This run uses the ASAP7 PDK with modified .lib files. The gates' delay, capacitance and power values were changed, so the results differ from those of the original ASAP7. The other PDK files (.lef, .gds, wire RC) are unchanged.

`config.mk`:
```
export PLATFORM = asap7
export DESIGN_NAME = uart_tx_arb_flat
export DESIGN_NICKNAME = d
export VERILOG_FILES = /design/src/rtl/uart_tx_arb_if.sv /design/src/rtl/uart_tx_arb.sv /design/src/flat_wrapper.sv
export SDC_FILE = /design/constraint.sdc
export NUM_CORES = 1
export LEC_CHECK = 0
export BC_NLDM_LIB_FILES = /design/modified/asap7sc7p5t_AO_RVT_FF_nldm_211120.lib /design/modified/asap7sc7p5t_INVBUF_RVT_FF_nldm_220122.lib /design/modified/asap7sc7p5t_OA_RVT_FF_nldm_211120.lib /design/modified/asap7sc7p5t_SIMPLE_RVT_FF_nldm_211120.lib /design/modified/asap7sc7p5t_SEQ_RVT_FF_nldm_220123.lib
export BUFFER_PORTS_ARGS = -buffer_cell BUFx2_ASAP7_75t_R
export CELL_PAD_IN_SITES_DETAIL_PLACEMENT = 1
export CELL_PAD_IN_SITES_GLOBAL_PLACEMENT = 2
export CORE_MARGIN = 1
export CORE_UTILIZATION = 25
export CORNER = BC
export CTS_CLUSTER_SIZE = 12
export DETAILED_ROUTE_END_ITERATION = 7
export GPL_TIMING_DRIVEN = 0
export MAX_ROUTING_LAYER = M5
export PLACE_DENSITY = 0.83
export SLEW_MARGIN = 20
export SYNTH_ARGS = -nofsm -noshare
export SYNTH_HDL_FRONTEND = slang
export SYNTH_SLANG_ARGS = --single-unit
export TNS_END_PERCENT = 30
```
`constraint.sdc`:
```
# times in ps, capacitances in fF
create_clock -name clk -period 220 [get_ports clk]
set_input_delay 11 -clock clk [delete_from_list [all_inputs] [get_ports clk]]
set_output_delay 11 -clock clk [all_outputs]
set_load 10 [all_outputs]
```
`src/rtl/uart_tx_arb_if.sv`:
```
// Requester-side byte handshake and TX FIFO write port of the UART transmit arbiter.
interface uart_tx_arb_if;
  logic [3:0]  req_valid;
  logic [31:0] req_data;
  logic [3:0]  req_last;
  logic [3:0]  req_ready;
  logic        fifo_full;
  logic        fifo_wr;
  logic [7:0]  fifo_data;
  logic [3:0]  grant;
  logic        busy;
  logic        overlong_err;

  modport master (
    output req_valid, req_data, req_last, fifo_full,
    input  req_ready, fifo_wr, fifo_data, grant, busy, overlong_err
  );

  modport slave (
    input  req_valid, req_data, req_last, fifo_full,
    output req_ready, fifo_wr, fifo_data, grant, busy, overlong_err
  );
endinterface

```
`src/rtl/uart_tx_arb.sv`:
```
// Round-robin arbiter that lets one of four requesters stream a whole message into the
// UART TX FIFO, releasing on the last byte or after MAX_BURST bytes.
module uart_tx_arb #(
  parameter int MAX_BURST = 16
) (
  input logic          clk,
  input logic          reset_n,
  uart_tx_arb_if.slave bus
);
  typedef enum logic {IDLE, OWN} state_t;

  localparam logic [7:0] MAX_B = 8'(MAX_BURST);

  state_t     state_q, state_d;
  logic [1:0] owner_q, owner_d;
  logic [1:0] last_owner_q, last_owner_d;
  logic [7:0] cnt_q, cnt_d;
  logic       beat;

  // First valid requester after the previous owner, wrapping through all four.
  function automatic logic [1:0] rr_pick(input logic [3:0] v, input logic [1:0] last);
    logic [1:0] idx;
    logic [1:0] pick;
    logic       found;
    pick  = last;
    found = 1'b0;
    for (int i = 1; i <= 4; i++) begin
      idx = last + 2'(i);
      if (!found && v[idx]) begin
        pick  = idx;
        found = 1'b1;
      end
    end
    return pick;
  endfunction

  always_ff @(posedge clk) begin
    if (!reset_n) begin
      state_q      <= IDLE;
      owner_q      <= 2'd0;
      last_owner_q <= 2'd3;
      cnt_q        <= 8'd0;
    end else begin
      state_q      <= state_d;
      owner_q      <= owner_d;
      last_owner_q <= last_owner_d;
      cnt_q        <= cnt_d;
    end
  end

  always_comb begin
    state_d          = state_q;
    owner_d          = owner_q;
    last_owner_d     = last_owner_q;
    cnt_d            = cnt_q;
    beat             = 1'b0;
    bus.req_ready    = 4'b0000;
    bus.fifo_wr      = 1'b0;
    bus.fifo_data    = 8'h00;
    bus.grant        = 4'b0000;
    bus.busy         = 1'b0;
    bus.overlong_err = 1'b0;

    case (state_q)
      IDLE: begin
        if (|bus.req_valid) begin
          owner_d = rr_pick(bus.req_valid, last_owner_q);
          cnt_d   = 8'd0;
          state_d = OWN;
        end
      end
      OWN: begin
        bus.grant[owner_q] = 1'b1;
        bus.busy           = 1'b1;
        bus.fifo_data      = bus.req_data[{owner_q, 3'b000} +: 8];
        // Acceptance is suppressed during reset so an abandoned message gets no further beats.
        bus.req_ready[owner_q] = !bus.fifo_full && reset_n;
        beat        = bus.req_valid[owner_q] && !bus.fifo_full && reset_n;
        bus.fifo_wr = beat;
        if (beat) begin
          cnt_d = cnt_q + 8'd1;
          if (bus.req_last[owner_q]) begin
            state_d      = IDLE;
            last_owner_d = owner_q;
          end else if (cnt_d == MAX_B) begin
            state_d          = IDLE;
            last_owner_d     = owner_q;
            bus.overlong_err = 1'b1;
          end
        end
      end
      default: state_d = IDLE;
    endcase
  end
endmodule

```
`src/flat_wrapper.sv`:
```
// flat-port wrapper written by rule: the top's interface ports become plain ports
module uart_tx_arb_flat 
#(
  parameter int MAX_BURST = 16
)
  (clk, reset_n, bus_req_valid, bus_req_data, bus_req_last, bus_fifo_full, bus_req_ready, bus_fifo_wr, bus_fifo_data, bus_grant, bus_busy, bus_overlong_err);
  uart_tx_arb_if bus_i ();
  input logic clk;
  input logic reset_n;
  input wire logic [$bits(bus_i.req_valid)-1:0] bus_req_valid;
  input wire logic [$bits(bus_i.req_data)-1:0] bus_req_data;
  input wire logic [$bits(bus_i.req_last)-1:0] bus_req_last;
  input wire logic [$bits(bus_i.fifo_full)-1:0] bus_fifo_full;
  output wire logic [$bits(bus_i.req_ready)-1:0] bus_req_ready;
  output wire logic [$bits(bus_i.fifo_wr)-1:0] bus_fifo_wr;
  output wire logic [$bits(bus_i.fifo_data)-1:0] bus_fifo_data;
  output wire logic [$bits(bus_i.grant)-1:0] bus_grant;
  output wire logic [$bits(bus_i.busy)-1:0] bus_busy;
  output wire logic [$bits(bus_i.overlong_err)-1:0] bus_overlong_err;
  assign bus_i.req_valid = bus_req_valid;
  assign bus_i.req_data = bus_req_data;
  assign bus_i.req_last = bus_req_last;
  assign bus_i.fifo_full = bus_fifo_full;
  assign bus_req_ready = bus_i.req_ready;
  assign bus_fifo_wr = bus_i.fifo_wr;
  assign bus_fifo_data = bus_i.fifo_data;
  assign bus_grant = bus_i.grant;
  assign bus_busy = bus_i.busy;
  assign bus_overlong_err = bus_i.overlong_err;
  uart_tx_arb #(.MAX_BURST(MAX_BURST)) u_core (.clk(clk), .reset_n(reset_n), .bus(bus_i));
endmodule
```
`asap7_excerpts/config.mk`:
```
# Some lines of asap7/config.mk
# A value set with ?= is a default, which the design's own settings replace.
export DONT_USE_CELLS          = *x1p*_ASAP7* *xp*_ASAP7*
export DONT_USE_CELLS          += SDF* ICG*
export IO_PLACER_H             ?= M4
export IO_PLACER_V             ?= M5
export MIN_ROUTING_LAYER       ?= M2
export MIN_CLK_ROUTING_LAYER   ?= M4
export MAX_ROUTING_LAYER       ?= M7
```
`asap7_excerpts/tech.lef`:
```
# Some lines of asap7/lef/asap7_tech_1x_201209.lef
LAYER M2
  TYPE ROUTING ;
  DIRECTION HORIZONTAL ;
  WIDTH 0.018 ;
  PITCH 0.045 0.036 ;
END M2
LAYER M3
  TYPE ROUTING ;
  DIRECTION VERTICAL ;
  PITCH 0.036 ;
  WIDTH 0.018 ;
END M3
LAYER M4
  TYPE ROUTING ;
  DIRECTION HORIZONTAL ;
  PITCH 0.048 ;
  WIDTH 0.024 ;
END M4
LAYER M5
  TYPE ROUTING ;
  DIRECTION VERTICAL ;
  PITCH 0.048 ;
  WIDTH 0.024 ;
END M5
LAYER M6
  TYPE ROUTING ;
  DIRECTION HORIZONTAL ;
  PITCH 0.064 ;
  WIDTH 0.032 ;
END M6
LAYER M7
  TYPE ROUTING ;
  DIRECTION VERTICAL ;
  PITCH 0.064 ;
  WIDTH 0.032 ;
  TYPE ROUTING ;
  DIRECTION VERTICAL ;
END M7
# Some lines of asap7/lef/asap7sc7p5t_28_R_1x_220121a.lef
SITE asap7sc7p5t
  CLASS CORE ;
  SIZE 0.054 BY 0.270 ;
END asap7sc7p5t
```
`asap7_excerpts/setRC.tcl`:
```
# Some lines of asap7/setRC.tcl
# Resistance in kohm and capacitance in fF, per um of wire. Final timing uses extracted values instead.
set_layer_rc -layer M2 -resistance 4.62311E-02 -capacitance 1.84542E-01
set_layer_rc -layer M3 -resistance 3.63251E-02 -capacitance 1.53955E-01
set_layer_rc -layer M4 -resistance 2.03083E-02 -capacitance 1.89434E-01
set_layer_rc -layer M5 -resistance 1.93005E-02 -capacitance 1.71593E-01
set_layer_rc -layer M6 -resistance 1.18619E-02 -capacitance 1.76146E-01
set_layer_rc -layer M7 -resistance 1.25311E-02 -capacitance 1.47030E-01
set_wire_rc -signal -resistance 3.23151E-02 -capacitance 1.73323E-01
set_wire_rc -clock -resistance 5.13971E-02 -capacitance 1.44549E-01
```
`asap7_excerpts/modified/cells.lib`:
```
/* modified .lib: these are not the original PDK's values */
/* An excerpt, not the whole library; the values are the modified ones that the flow read. It holds,
   for a selection of cell families, the type with the most instances after synthesis of run 1. It
   also covers part of the worst setup path after synthesis of run 1. Delay tables are given for
   some arcs of that path, cut to the rows and columns near its slews and loads. Of an arc's
   conditions, only those that set its delay on the path are kept. Further tables are examples, with
   their first few index points only. Units and nominal conditions, the same in each file, are given
   once. Other cells, attributes and tables are omitted. */
/* /design/modified/asap7sc7p5t_AO_RVT_FF_nldm_211120.lib (modified) */
library (asap7sc7p5t_AO_RVT_FF_nldm_211120) {
  delay_model : table_lookup;
  capacitive_load_unit (1,ff);
  leakage_power_unit : "1pW";
  time_unit : "1ps";
  voltage_unit : "1V";
  nom_voltage : 0.77;
  lu_table_template (delay_template_7x7_x1) {
    variable_1 : input_net_transition;
    variable_2 : total_output_net_capacitance;
  }
  power_lut_template (power_template_7x7_x1) {
    variable_1 : input_transition_time;
    variable_2 : total_output_net_capacitance;
  }
  cell (AO21x1_ASAP7_75t_R) {
    area : 0.08748;
    leakage_power () {
      value : 40.1874;
    }
    pin (Y) {
      direction : output;
      function : "(A1 * A2) + (B)";
      max_capacitance : 46.08;
      timing () {
        related_pin : "A1";
        timing_sense : positive_unate;
        timing_type : combinational;
        cell_rise (delay_template_7x7_x1) {
          index_1 ("5, 10, 20");
          index_2 ("0.72, 1.44, 2.88");
          values ( \
            "16.3663, 19.3855, 24.7935", \
            "17.5317, 20.5558, 25.9565", \
            "19.4611, 22.5406, 27.9988" \
          );
        }
      }
      internal_power () {
        related_pin : "B";
        when : "(!A1 * !A2)";
        rise_power (power_template_7x7_x1) {
          index_1 ("5, 10");
          index_2 ("0.72, 1.44, 2.88");
          values ( \
            "0.104633, 0.109555, 0.113824", \
            "0.0996089, 0.103659, 0.108078" \
          );
        }
      }
    }
    pin (A1) {
      direction : input;
      capacitance : 0.76881;
    }
    pin (A2) {
      direction : input;
      capacitance : 0.786375;
    }
    pin (B) {
      direction : input;
      capacitance : 0.786734;
    }
  }
}
/* /design/modified/asap7sc7p5t_INVBUF_RVT_FF_nldm_220122.lib (modified) */
library (asap7sc7p5t_INVBUF_RVT_FF_nldm_211120) {
  lu_table_template (delay_template_7x7_x1) {
    variable_1 : input_net_transition;
    variable_2 : total_output_net_capacitance;
  }
  cell (BUFx2_ASAP7_75t_R) {
    area : 0.0729;
    leakage_power () {
      value : 46.9684;
    }
    pin (Y) {
      direction : output;
      function : "A";
      max_capacitance : 92.16;
    }
    pin (A) {
      direction : input;
      capacitance : 0.657828;
    }
  }
  cell (BUFx6f_ASAP7_75t_R) {
    area : 0.1458;
    pin (Y) {
      direction : output;
      function : "A";
      max_capacitance : 184.32;
      timing () {
        related_pin : "A";
        timing_sense : positive_unate;
        timing_type : combinational;
        cell_fall (delay_template_7x7_x1) {
          index_1 ("5, 10, 20");
          index_2 ("5.76, 11.52");
          values ( \
            "15.154, 18.2784", \
            "17.0819, 20.2293", \
            "20.6166, 23.7063" \
          );
        }
      }
    }
    pin (A) {
      direction : input;
      capacitance : 1.5198;
    }
  }
  cell (INVx1_ASAP7_75t_R) {
    area : 0.04374;
    leakage_power () {
      value : 14.025;
    }
    pin (Y) {
      direction : output;
      function : "!A";
      max_capacitance : 46.08;
    }
    pin (A) {
      direction : input;
      capacitance : 0.615344;
    }
  }
  cell (INVx2_ASAP7_75t_R) {
    area : 0.05832;
    pin (Y) {
      direction : output;
      function : "!A";
      max_capacitance : 92.16;
      timing () {
        related_pin : "A";
        timing_sense : negative_unate;
        timing_type : combinational;
        cell_rise (delay_template_7x7_x1) {
          index_1 ("10, 20, 40");
          index_2 ("5.76, 11.52");
          values ( \
            "14.18, 22.9585", \
            "18.2147, 26.9892", \
            "24.3341, 34.8949" \
          );
        }
      }
    }
    pin (A) {
      direction : input;
      capacitance : 1.1884;
    }
  }
}
/* /design/modified/asap7sc7p5t_OA_RVT_FF_nldm_211120.lib (modified) */
library (asap7sc7p5t_OA_RVT_FF_nldm_211120) {
  lu_table_template (delay_template_7x7_x1) {
    variable_1 : input_net_transition;
    variable_2 : total_output_net_capacitance;
  }
  power_lut_template (power_template_7x7_x1) {
    variable_1 : input_transition_time;
    variable_2 : total_output_net_capacitance;
  }
  cell (OA211x2_ASAP7_75t_R) {
    area : 0.11664;
    leakage_power () {
      value : 37.3558;
    }
    pin (Y) {
      direction : output;
      function : "(A1 * B * C) + (A2 * B * C)";
      max_capacitance : 92.16;
      timing () {
        related_pin : "C";
        timing_sense : positive_unate;
        timing_type : combinational;
        when : "(A1 * A2 * B)";
        cell_fall (delay_template_7x7_x1) {
          index_1 ("10, 20, 40");
          index_2 ("1.44, 2.88");
          values ( \
            "26.377, 29.0612", \
            "29.3952, 32.084", \
            "35.9223, 38.613" \
          );
        }
      }
      internal_power () {
        related_pin : "C";
        when : "(!A1 * A2 * B)";
        rise_power (power_template_7x7_x1) {
          index_1 ("5, 10, 20");
          index_2 ("1.44, 2.88, 5.76");
          values ( \
            "0.215265, 0.220893, 0.229554", \
            "0.213269, 0.218706, 0.227442", \
            "0.210791, 0.215384, 0.218063" \
          );
        }
      }
    }
    pin (A1) {
      direction : input;
      capacitance : 0.671046;
    }
    pin (A2) {
      direction : input;
      capacitance : 0.70732;
    }
    pin (B) {
      direction : input;
      capacitance : 0.541901;
    }
    pin (C) {
      direction : input;
      capacitance : 0.554604;
    }
  }
}
/* /design/modified/asap7sc7p5t_SIMPLE_RVT_FF_nldm_211120.lib (modified) */
library (asap7sc7p5t_SIMPLE_RVT_FF_nldm_250407) {
  lu_table_template (delay_template_7x7) {
    variable_1 : input_net_transition;
    variable_2 : total_output_net_capacitance;
  }
  cell (AND2x2_ASAP7_75t_R) {
    area : 0.08748;
    cell_leakage_power : 51.1781;
    leakage_power () {
      value : 51.1781;
    }
    pin (Y) {
      direction : output;
      function : "(A * B)";
      max_capacitance : 92.16;
    }
    pin (A) {
      direction : input;
      capacitance : 0.605114;
    }
    pin (B) {
      direction : input;
      capacitance : 0.617402;
    }
  }
  cell (AND4x1_ASAP7_75t_R) {
    area : 0.10206;
    pin (Y) {
      direction : output;
      function : "(A * B * C * D)";
      max_capacitance : 46.08;
      timing () {
        related_pin : "A";
        timing_sense : positive_unate;
        timing_type : combinational;
        cell_rise (delay_template_7x7) {
          index_1 ("20, 40");
          index_2 ("5.76, 11.52");
          values ( \
            "36.9357, 51.6949", \
            "40.8475, 55.6701" \
          );
        }
      }
    }
    pin (A) {
      direction : input;
      capacitance : 0.703621;
    }
    pin (B) {
      direction : input;
      capacitance : 0.656829;
    }
    pin (C) {
      direction : input;
      capacitance : 0.654959;
    }
    pin (D) {
      direction : input;
      capacitance : 0.67416;
    }
  }
  cell (NAND2x1_ASAP7_75t_R) {
    area : 0.08748;
    cell_leakage_power : 36.5114;
    leakage_power () {
      value : 36.5114;
    }
    pin (Y) {
      direction : output;
      function : "(!A) + (!B)";
      max_capacitance : 46.08;
      timing () {
        related_pin : "A";
        timing_sense : negative_unate;
        timing_type : combinational;
        cell_rise (delay_template_7x7) {
          index_1 ("5, 10, 20");
          index_2 ("0.72, 1.44, 2.88");
          values ( \
            "7.13454, 8.97662, 12.5574", \
            "8.64246, 10.4955, 14.1007", \
            "11.3108, 13.5156, 17.2629" \
          );
        }
      }
    }
    pin (A) {
      direction : input;
      capacitance : 1.12214;
    }
    pin (B) {
      direction : input;
      capacitance : 1.12377;
    }
  }
  cell (NOR2x2_ASAP7_75t_R) {
    area : 0.1458;
    cell_leakage_power : 35.7818;
    leakage_power () {
      value : 35.7818;
    }
    pin (Y) {
      direction : output;
      function : "(!A * !B)";
      max_capacitance : 92.16;
      timing () {
        related_pin : "A";
        timing_sense : negative_unate;
        timing_type : combinational;
        cell_rise (delay_template_7x7) {
          index_1 ("5, 10, 20");
          index_2 ("1.44, 2.88, 5.76");
          values ( \
            "10.586, 13.5747, 19.4105", \
            "12.4488, 15.5415, 21.4128", \
            "14.8542, 18.5537, 25.0695" \
          );
        }
      }
    }
    pin (A) {
      direction : input;
      capacitance : 1.81315;
    }
    pin (B) {
      direction : input;
      capacitance : 1.91486;
    }
  }
  cell (OR2x2_ASAP7_75t_R) {
    area : 0.08748;
    cell_leakage_power : 76.8953;
    leakage_power () {
      value : 76.8953;
    }
    pin (Y) {
      direction : output;
      function : "(A) + (B)";
      max_capacitance : 92.16;
    }
    pin (A) {
      direction : input;
      capacitance : 0.568378;
    }
    pin (B) {
      direction : input;
      capacitance : 0.566322;
    }
  }
  cell (OR3x1_ASAP7_75t_R) {
    area : 0.08748;
    pin (Y) {
      direction : output;
      function : "(A) + (B) + (C)";
      max_capacitance : 46.08;
      timing () {
        related_pin : "B";
        timing_sense : positive_unate;
        timing_type : combinational;
        cell_fall (delay_template_7x7) {
          index_1 ("10, 20");
          index_2 ("1.44, 2.88");
          values ( \
            "25.8008, 30.6068", \
            "28.2845, 33.1008" \
          );
        }
      }
    }
    pin (A) {
      direction : input;
      capacitance : 0.647158;
    }
    pin (B) {
      direction : input;
      capacitance : 0.607055;
    }
    pin (C) {
      direction : input;
      capacitance : 0.639805;
    }
  }
  cell (XOR2x2_ASAP7_75t_R) {
    area : 0.16038;
    cell_leakage_power : 72.5512;
    leakage_power () {
      value : 72.5512;
    }
    pin (Y) {
      direction : output;
      function : "(A * !B) + (!A * B)";
      max_capacitance : 92.16;
      timing () {
        related_pin : "A";
        timing_sense : non_unate;
        timing_type : combinational;
        cell_rise (delay_template_7x7) {
          index_1 ("5, 10");
          index_2 ("1.44, 2.88");
          values ( \
            "33.3287, 37.0587", \
            "35.4458, 39.1818" \
          );
        }
      }
    }
    pin (A) {
      direction : input;
      capacitance : 0.896243;
    }
    pin (B) {
      direction : input;
      capacitance : 0.973566;
    }
  }
}
/* /design/modified/asap7sc7p5t_SEQ_RVT_FF_nldm_220123.lib (modified) */
library (asap7sc7p5t_SEQ_RVT_FF_nldm_220123) {
  lu_table_template (delay_template_7x7) {
    variable_1 : input_net_transition;
    variable_2 : total_output_net_capacitance;
  }
  power_lut_template (passive_power_template_7x1) {
    variable_1 : input_transition_time;
  }
  cell (DFFHQNx1_ASAP7_75t_R) {
    area : 0.2916;
    leakage_power () {
      value : 100.968;
    }
    pin (QN) {
      direction : output;
      function : "IQN";
      max_capacitance : 46.08;
      timing () {
        related_pin : "CLK";
        timing_sense : non_unate;
        timing_type : rising_edge;
        cell_rise (delay_template_7x7) {
          index_1 ("5, 10");
          index_2 ("2.88, 5.76");
          values ( \
            "60.3967, 73.3423", \
            "62.5825, 75.5572" \
          );
        }
      }
    }
    pin (CLK) {
      direction : input;
      capacitance : 0.574211;
      internal_power () {
        when : "(!D * !QN)";
        fall_power (passive_power_template_7x1) {
          index_1 ("5, 10");
          values ( \
            "0.912422, 0.905057" \
          );
        }
      }
    }
    pin (D) {
      direction : input;
      capacitance : 0.683485;
    }
    ff (IQN,IQNN) {
      clocked_on : "CLK";
      next_state : "!D";
    }
  }
}
```
(results with the modified .lib)
==> After elaboration in Yosys (flattened, before gate mapping) <==
Cells that the tools add are included.
{ "totals": {"elab_cells": 82, "out_inout_bits": 19, "reg_bits": 13} }
{ "op_classes": {"n_reduce_logical": 16, "addsub": 4, "order_cmp": 6, "eq_ne": 3, "n_bitwise": 2, "shifts": 1, "n_mux": 46} }
{ "ops": {"columns": ["op", "count"], "rows": [
  ["$shiftx A32 B6 Y8", 1],
  ["$mux W1", 26],
  ["$mux W8", 3],
  ["$pmux W8 S2", 1],
  ["$lt A2 B3 Y1 const B", 5],
  ["$bmux W1 S2", 6],
  ["$mux W2", 6],
  ["$add A8 B1 Y8 const B", 1],
  ["$eq A8 B5 Y1 const B", 1],
  ["$mux W4", 2],
  ["$logic_and A1 B1 Y1", 7],
  ["$add A2 B2 Y2 const B", 2],
  ["$and A4 B4 Y4", 1],
  ["$logic_not A1 Y1", 4],
  ["$reduce_and A2 Y1", 2],
  ["$reduce_or A4 Y1", 1],
  ["$reduce_and A3 Y1", 1],
  ["$add A2 B1 Y2 const B", 1],
  ["$demux W1 S2", 1],
  ["$ge A2 B1 Y1 const B", 1],
  ["$ne A2 B1 Y1 const B", 1],
  ["$ne A2 B2 Y1 const B", 1],
  ["$pmux W1 S2", 1],
  ["$reduce_bool A2 Y1", 1],
  ["$not A1 Y1", 1]
]} }

==> Logic depth before layout (Yosys ltp) <==
Gate-level depths: netlist of run 1.
{ "depth": {"depth_word": 19, "ltp_mapped": 7, "ltp_nobuf": 5} }

==> Worst setup path before layout of run 1 <==
Ideal clock, no wire load.
{ "synth_timing": {"path_type": "reg-to-output", "from": "register u_core.owner_q[1]", "to": "output port bus_overlong_err", "setup_slack_ps": -40.8, "n_path_buf": 1, "stages_incl_launch_ff": 7, "t_arrival_ps": 249.8, "required_ps": 209.0, "cell_sequence": "DFFHQNx1 INVx1 OA211x2 OR3x1 BUFx6f INVx2 AND4x1"} }
{ "synth_between": {"elab_chain_cells": 6} }
{ "synth_lines": {"columns": ["item", "line", "source"], "rows": [
  ["start, declared", "uart_tx_arb.sv:15", "logic [1:0] owner_q, owner_d;"],
  ["start signal, assigned", "uart_tx_arb.sv:45", "owner_q <= owner_d;"],
  ["$bmux W1 S2", "uart_tx_arb.sv:78", "beat = bus.req_valid[owner_q] && !bus.fifo_full && reset_n;"],
  ["$mux W1 (not written as such)", "uart_tx_arb.sv:78", null],
  ["$logic_and A1 B1 Y1 (2 in a row)", "uart_tx_arb.sv:78", null],
  ["$mux W1 *", "uart_tx_arb.sv:80", "if (beat) begin"],
  ["$mux W1 *", "uart_tx_arb.sv:64", "case (state_q)"],
  ["end, declared", "flat_wrapper.sv:19", "output wire logic [$bits(bus_i.overlong_err)-1:0] bus_overlong_err;"]
]} }
Every way passes the cells marked *; elsewhere a longest branch is shown, timed or not. The select of a mux whose other input is x is not followed.

==> Worst setup path after layout of run 1 <==
{ "layout_timing": {"from": "register u_core.owner_q[0]", "to": "output port bus_overlong_err"} }
The elaborated chain is that of the path after synthesis.

==> Use of the excerpt's cells after synthesis of run 1 <==
{ "synth_cell_usage": {"columns": ["lib_cell", "count", "area_um2"], "rows": [
  ["AO21x1", 25, 2.187],
  ["AND2x2", 20, 1.750],
  ["OA211x2", 16, 1.866],
  ["INVx1", 15, 0.656],
  ["DFFHQNx1", 13, 3.791],
  ["OR2x2", 12, 1.050],
  ["NAND2x1", 11, 0.962],
  ["OR3x1", 8, 0.700],
  ["BUFx2", 6, 0.437],
  ["BUFx6f", 2, 0.292],
  ["AND4x1", 2, 0.204],
  ["XOR2x2", 1, 0.160],
  ["NOR2x2", 1, 0.146],
  ["INVx2", 1, 0.058],
  ["other types (15)", 37, 4.184],
  ["all cells", 170, 18.444]
]} }

==> Worst setup path after synthesis of run 1, arc by arc <==
Ideal clock, no wire load.
{ "synth_launch": {"path_type": "reg-to-output", "launch_clock_arrival_ps": 0.0} }
{ "synth_path_arcs": {"columns": ["lib_cell", "pins", "edges", "input_slew_ps", "load_cap_fF", "arc_delay_ps"], "rows": [
  ["DFFHQNx1", "CLK->QN", "rise->rise", 0.0, 4.82, 66.9],
  ["INVx1", "A->Y", "rise->fall", 52.2, 3.46, 25.6],
  ["OA211x2", "C->Y", "fall->fall", 32.2, 2.43, 35.2],
  ["OR3x1", "B->Y", "fall->fall", 12.8, 1.52, 26.7],
  ["BUFx6f", "A->Y", "fall->fall", 14.2, 9.77, 20.7],
  ["INVx2", "A->Y", "fall->rise", 13.5, 10.70, 23.1],
  ["AND4x1", "A->Y", "rise->rise", 38.7, 10.00, 51.5]
]} }
{ "synth_capture": {"t_arrival_ps": 249.8, "required_ps": 209.0, "setup_slack_ps": -40.8} }

(results with the modified .lib)
==> results of run 1 <==
-- per-layer routing --
metal  vias to the layer above  track usage (%)  part of all wire, %
M2                         917             11.9                   39
M7                           -                -                    0
M3                          81             12.6                   49
M5                           0             3.51                  9.3
M4                          49            0.980                  3.0
M1                         763                -                    -
M6                           0                -                    0
-- through the flow --
step | util, % | hold slack (ps) | cell area, um2 | setup TNS (ps)
floorplan | - | 24.7 | 18.6 | -62.8
global placement | 34.7 | 26.5 | 24.8 | -446
detailed placement | 34.7 | 26.7 | 24.8 | -436
CTS | 40.5 | 1.20 | 28.9 | -673
global route | 40.7 | 0.903 | 29.0 | -866
finish | 40.7 | 1.29 | 29.0 | -696
-- how the worst max path moves through the flow --
stage / startpoint / endpoint / slack, ps / depth (start not counted)
after floorplan: u_core.cnt_q[1]$_SDFFE_PN0P_ / u_core.cnt_q[7]$_SDFFE_PN0P_ / -6 / 5
after global placement: u_core.owner_q[0]$_SDFFE_PN0P_ / bus_fifo_data[0] / -38 / 7
after detailed placement: u_core.owner_q[0]$_SDFFE_PN0P_ / bus_fifo_data[0] / -38 / 7
after CTS: u_core.owner_q[0]$_SDFFE_PN0P_ / bus_overlong_err / -47 / 8
after global routing: u_core.owner_q[0]$_SDFFE_PN0P_ / bus_fifo_data[3] / -54 / 7
final: u_core.owner_q[0]$_SDFFE_PN0P_ / bus_overlong_err / -47 / 8
-- flip-flops by register name, indices dropped and copies added, names as in the netlist --
name / flops
u_core.cnt_q: 8
u_core.owner_q: 2
u_core.state_q: 1
u_core.last_owner_q: 2
-- Yosys cell counts --
cell / n
AO21x1: 25
AND2x2: 20
OA211x2: 16
INVx1: 15
DFFHQNx1: 13
OR2x2: 12
NAND2x1: 11
AND3x1: 8
OR3x1: 8
OAI21x1: 7
BUFx2: 6
OR4x1: 5
OA21x2: 3
AND4x1: 2
AO211x2: 2
AOI21x1: 2
BUFx3: 2
BUFx6f: 2
AND5x1: 1
AO21x2: 1
AO22x1: 1
AO32x1: 1
INVx2: 1
INVx3: 1
NOR2x2: 1
OA31x2: 1
OR3x2: 1
OR4x2: 1
XOR2x2: 1
-- critical path: stages, from the launching register on --
cell and delay [ps]:
DFFHQNx1 67, BUFx3 23, NAND2x1 6, OA211x2 25, OR3x1 27, BUFx6f 18
INVx8 6, AND4x2 25, BUFx6f 19
-- kinds of logic (layout without fill, tap and decap cells) --
kind of cell,after synthesis,in the layout,share of synthesized area [%]
buffers and inverters,27,109,9.17
flip-flops,13,13,20.6
AND/OR/NAND/NOR,70,70,34.5
XOR/XNOR,1,1,0.870
AO/OA/AOI/OAI,59,59,34.9
-- power groups by stage --
stage          Sequential, uW  Clock, uW  Combinational, uW
6_report                  119       49.2                188
2_1_floorplan             124          0                114
4_1_cts                   119       50.2                188
3_5_place_dp              125          0                148
3_3_place_gp              125          0                147
5_1_grt                   120       52.9                195
-- cell type report --
class,instances,share of cell area (%)
plain buffers,10,4.92
clock buffers,3,0.753
clock inverters,1,0.151
inverters,17,3.26
multi-input cells,130,45.9
flip-flops and latches,13,13.2
well taps,62,6.22
repair buffers,78,25.7
-- repair_timing --
action | CTS | global route
endpoints found under the hold margin | 8 | 0
hold buffers | 2 | 0
cloned | 4 | 0
setup endpoints to repair | 24 | 25
gates resized for setup | 79 | 2
pin swaps | 19 | 8
setup buffers | 12 | 0
==> results.cfg, run 1 <==
[pwr]
powerDensity_mw_per_mm2 = 12300
switchingPower_uw = 134
leakagePower_uw = 0.0118
sw_frac_of_total_pct = 37.7
clock_power_share_pct = 13.8
p_int_uw = 222
comb_power_share_pct = 52.7
seq_power_share_pct = 33.5
finalPower_uw = 356
max-vdd-ir-drop_v = 0.00243

[routing]
routed_via_density = 5.76
via_count = 1810
route.detailed.drc = 0
m4_length_um = 16
wirelength_um = 529
m2_length_um = 204
m3WireLength_um = 258
antenna_left = 0
drt_first_pass_iters = 4
wl_per_cell_um = 1.68
drt_iter0_drc = 47

[worst_setup_path]
critical_path_class = register to output pin
cp.required_ps = 209
cp.arrival_ps = 256
reg2reg_slack_ps = -29
critPathMaxFanout = 3
r2r-start = u_core.owner_q[0]$_SDFFE_PN0P_
r2r_cells = 8
cp-end-kind = output pin
start_kind = register
timing.rr.end = u_core.last_owner_q[0]$_SDFFE_PN1P_

[floorplanning]
start_util_pct = 25.8
dieArea_um2 = 112
core_area_um2 = 71.4
io_pins = 62
dieWidth_um = 10.6
die_h_um = 10.6
rows = 31

[run_status]
violations = setup timing
status = finished, violations left

[clock_network]
cts_tree = built
cts_buffers = 3
root_buffer = BUFx2
cts.sinks = 13
clkTransAtPathRegs_ps = 21
htreeDepth = 1
cts_buffer_depth = 2
clock_latency_ps = 37

[finish]
syn2layout_area_growth_pct = 57.5
ff_latch_area_um2 = 3.82
fin_cells = 314
final_nets = 296
final_common_cell = BUFx2
layout-drive-gt1-share_pct = 62.7
n_antenna_cell = 0
fillers = 489
multi_input_area_um2 = 13.3
mostFrequentLayoutCells = 50 x BUFx2, 26 x BUFx6f, 25 x AO21x1

[placement]
detailed_place_hpwl_um = 408
place.gp.congestion = 0.538
pre_cts_slack_ps = -37.7
placed_cells = 292
io_buffers = 60

[global_route]
grt_max_degree = 11
grt_pass1_vias = 1923
grt_use_total_pct = 7.77
grt_pass1_wl_um = 863
overflow = 0

[timing]
relSlewSlack_pct = 82.3
setup_slack_ps = -47.0
fmax_mhz = 3740
clock_skew_ps = 2.33
hold_viol_final = 0
period_minus_slack_ps = 267
worstMarginPinSlew_ps = 56.6
rsz0062_at_grt = true
slew_violations = 0
setup_viol = 25
timing.final.crit_share_pct = 121

[job]
maxCapViolations = 0

[hold_path]
hold_path.class = primary input to register
min_from = reset_n
hold_depth = 4
hold_end = u_core.state_q$_SDFF_PN0_

[logic_synthesis]
synth_nets = 213
synth_area_um2 = 18.4
yosysTopAreaCell = DFFHQNx1
synthTopCellsByArea = DFFHQNx1 21%, AO21x1 12%, OA211x2 10%, AND2x2 9.5%, OR2x2 5.7%
seq_area_frac_synth_pct = 20.6
synthCells = 170
synth_top_area_share_pct = 20.6
yosys_register_bits = 13
syn_area_per_cell_um2 = 0.108
synth.distinct_cells = 29
yosysWarnings = 1
Power figures use the tool's default switching activity.
==> run 2, diff against run 1 <==
- PLACE_DENSITY: 0.83 -> not set
- PLACE_DENSITY_LB_ADDON: not set -> 0.1
(results with the modified .lib)
==> run 2 against run 1 <==
  * The flow still finishes with violations (setup timing)
  * Cell area down 2.3%
  * Die area unchanged
  * Largest cell class unchanged
  * Total power down 1.6%
  * Clock power up 6.7%
  * Register-to-register slack better by 10 ps
  * Highest routed layer unchanged
  * Wire length down 3.4%
  * Non-clock buffer count down 4
  * Hold slack better by 0.64 ps
==> results.cfg, run 2 (same netlist as run 1, synthesis figures left out) <==
[timing]
relSlewSlack_pct = 82.0
setup_viol = 23
timing.final.crit_share_pct = 121
fmax_mhz = 3770
period_minus_slack_ps = 265
setup_slack_ps = -45.4
hold_viol_final = 0
worstMarginPinSlew_ps = 57.6
clock_skew_ps = 2.84
rsz0062_at_grt = true
slew_violations = 0

[global_route]
grt_use_total_pct = 7.41
grt_pass1_vias = 1797
grtUsagem3_pct = 10.8
overflow = 0
grt_max_degree = 11
gr-max-usage-layer = M2
grt.m2_usage_pct = 13.2
grt_pass1_wl_um = 812
m4_usage_pct = 1.45

[routing]
via_count = 1768
m3WireLength_um = 228
route.detailed.drc = 0
routed_via_density = 5.70
wl_per_cell_um = 1.65
drt_first_pass_iters = 2
m4_length_um = 23
m2_length_um = 227
antenna_left = 0
wirelength_um = 511
drt_iter0_drc = 52

[pwr]
max-vdd-ir-drop_v = 0.00175
leakagePower_uw = 0.0114
powerDensity_mw_per_mm2 = 12300
finalPower_uw = 351

[worst_setup_path]
cp.arrival_ps = 254
critical_path_class = register to output pin
critPathMaxFanout = 2
cp-end-kind = output pin
cp.required_ps = 209
start_kind = register

[finish]
n_antenna_cell = 0
reg_top3 = u_core.cnt_q (8), u_core.last_owner_q (2), u_core.owner_q (2)
syn2layout_area_growth_pct = 53.9
final_common_cell = BUFx2
layout-drive-gt1-share_pct = 63.7
mostFrequentLayoutCells = 50 x BUFx2, 25 x AO21x1, 22 x BUFx6f
top_register = u_core.cnt_q
final_nets = 292
design_area_um2 = 28.4
largest_reg_flops = 8
fin_cells = 310
final_util_pct = 39.8
fillers = 492

[clock_network]
clock_latency_ps = 37
cts_tree = built
cts_buffer_depth = 2
cts_buffers = 3
htreeDepth = 1
root_buffer = BUFx2
cts.sinks = 13
clkTransAtPathRegs_ps = 24

[floorplanning]
rows = 31
die_h_um = 10.6
start_util_pct = 25.8
dieArea_um2 = 112
dieWidth_um = 10.6
core_area_um2 = 71.4
io_pins = 62

[placement]
io_buffers = 60
placed_cell_area_um2 = 24.8
place.gp.congestion = 0.537
placed_cells = 292
detailed_place_hpwl_um = 413

[job]
maxCapViolations = 0

[run_status]
status = finished, violations left
violations = setup timing

[hold_path]
hold_path.class = primary input to register
## run 2: cell count changes in the layout (fill, tap and decap cells not counted), sizes merged
cell,before,now
BUF,91,87
## run 2: final timing paths
kind                                  startpoint                             endpoint  slack [ps]  cells past startpoint
setup reg to reg  u_core.owner_q[0]$_SDFFE_PN0P_  u_core.last_owner_q[0]$_SDFFE_PN1P_         -19                      8
hold reg to reg     u_core.cnt_q[2]$_SDFFE_PN0P_         u_core.cnt_q[2]$_SDFFE_PN0P_          65                      2
setup / recovery  u_core.owner_q[0]$_SDFFE_PN0P_                     bus_overlong_err         -45                      8
hold / removal                           reset_n  u_core.last_owner_q[1]$_SDFFE_PN1P_           2                      4
## run 2: area by class of cell
| class | count | area [um2] | area share [%] |
|---|---|---|---|
| Timing Repair Buffer | 74 | 7.19 | 25.3 |
| Buffer | 10 | 1.31 | 4.62 |
| Inverter | 17 | 0.962 | 3.39 |
| Tap cell | 62 | 1.81 | 6.37 |
| Clock buffer | 3 | 0.219 | 0.770 |
| Multi-Input combinational cell | 130 | 13.0 | 45.7 |
| Sequential cell | 13 | 3.85 | 13.6 |
| Clock inverter | 1 | 0.0729 | 0.257 |
## run 2: per-stage QoR
stage          setup TNS (ps)  hold slack, ps  worst slack [ps]
4_1_cts                  -560            1.08             -45.6
3_3_place_gp             -440            27.1             -39.1
2_1_floorplan           -62.8            24.7             -6.40
6_report                 -517            1.94             -45.4
3_5_place_dp             -413            27.2             -36.2
5_1_grt                  -709           0.720             -51.8
## run 2: where the power goes
group	internal, uW	switching (uW)
registers	116	3.57
clock network	17.2	35.3
logic	84.0	94.7
## run 2: worst max-delay path, cell delays in order, from the launching register on
cell and delay (ps):
DFFHQNx1 63, BUFx3 22, NAND2x1 6, OA211x2 26
OR3x1 27, BUFx6f 20, INVx8 7, AND4x2 26
BUFx6f 19
## run 2: repair_timing
action / in CTS / in global routing
setup buffers: 5 / 5
hold buffers: 3 / 0
setup endpoints to repair: 24 / 25
pin swaps: 3 / 4
endpoints found under the hold margin: 9 / 0
gates cloned: 0 / 1
resized for setup: 68 / 9
## run 2: metal layers
metal / vias up / share of wire [%]
M3: 76 / 45
M5: 0 / 6.3
M1: 755 / -
M7: - / 0
M2: 899 / 44
M4: 38 / 4.5
M6: 0 / 0
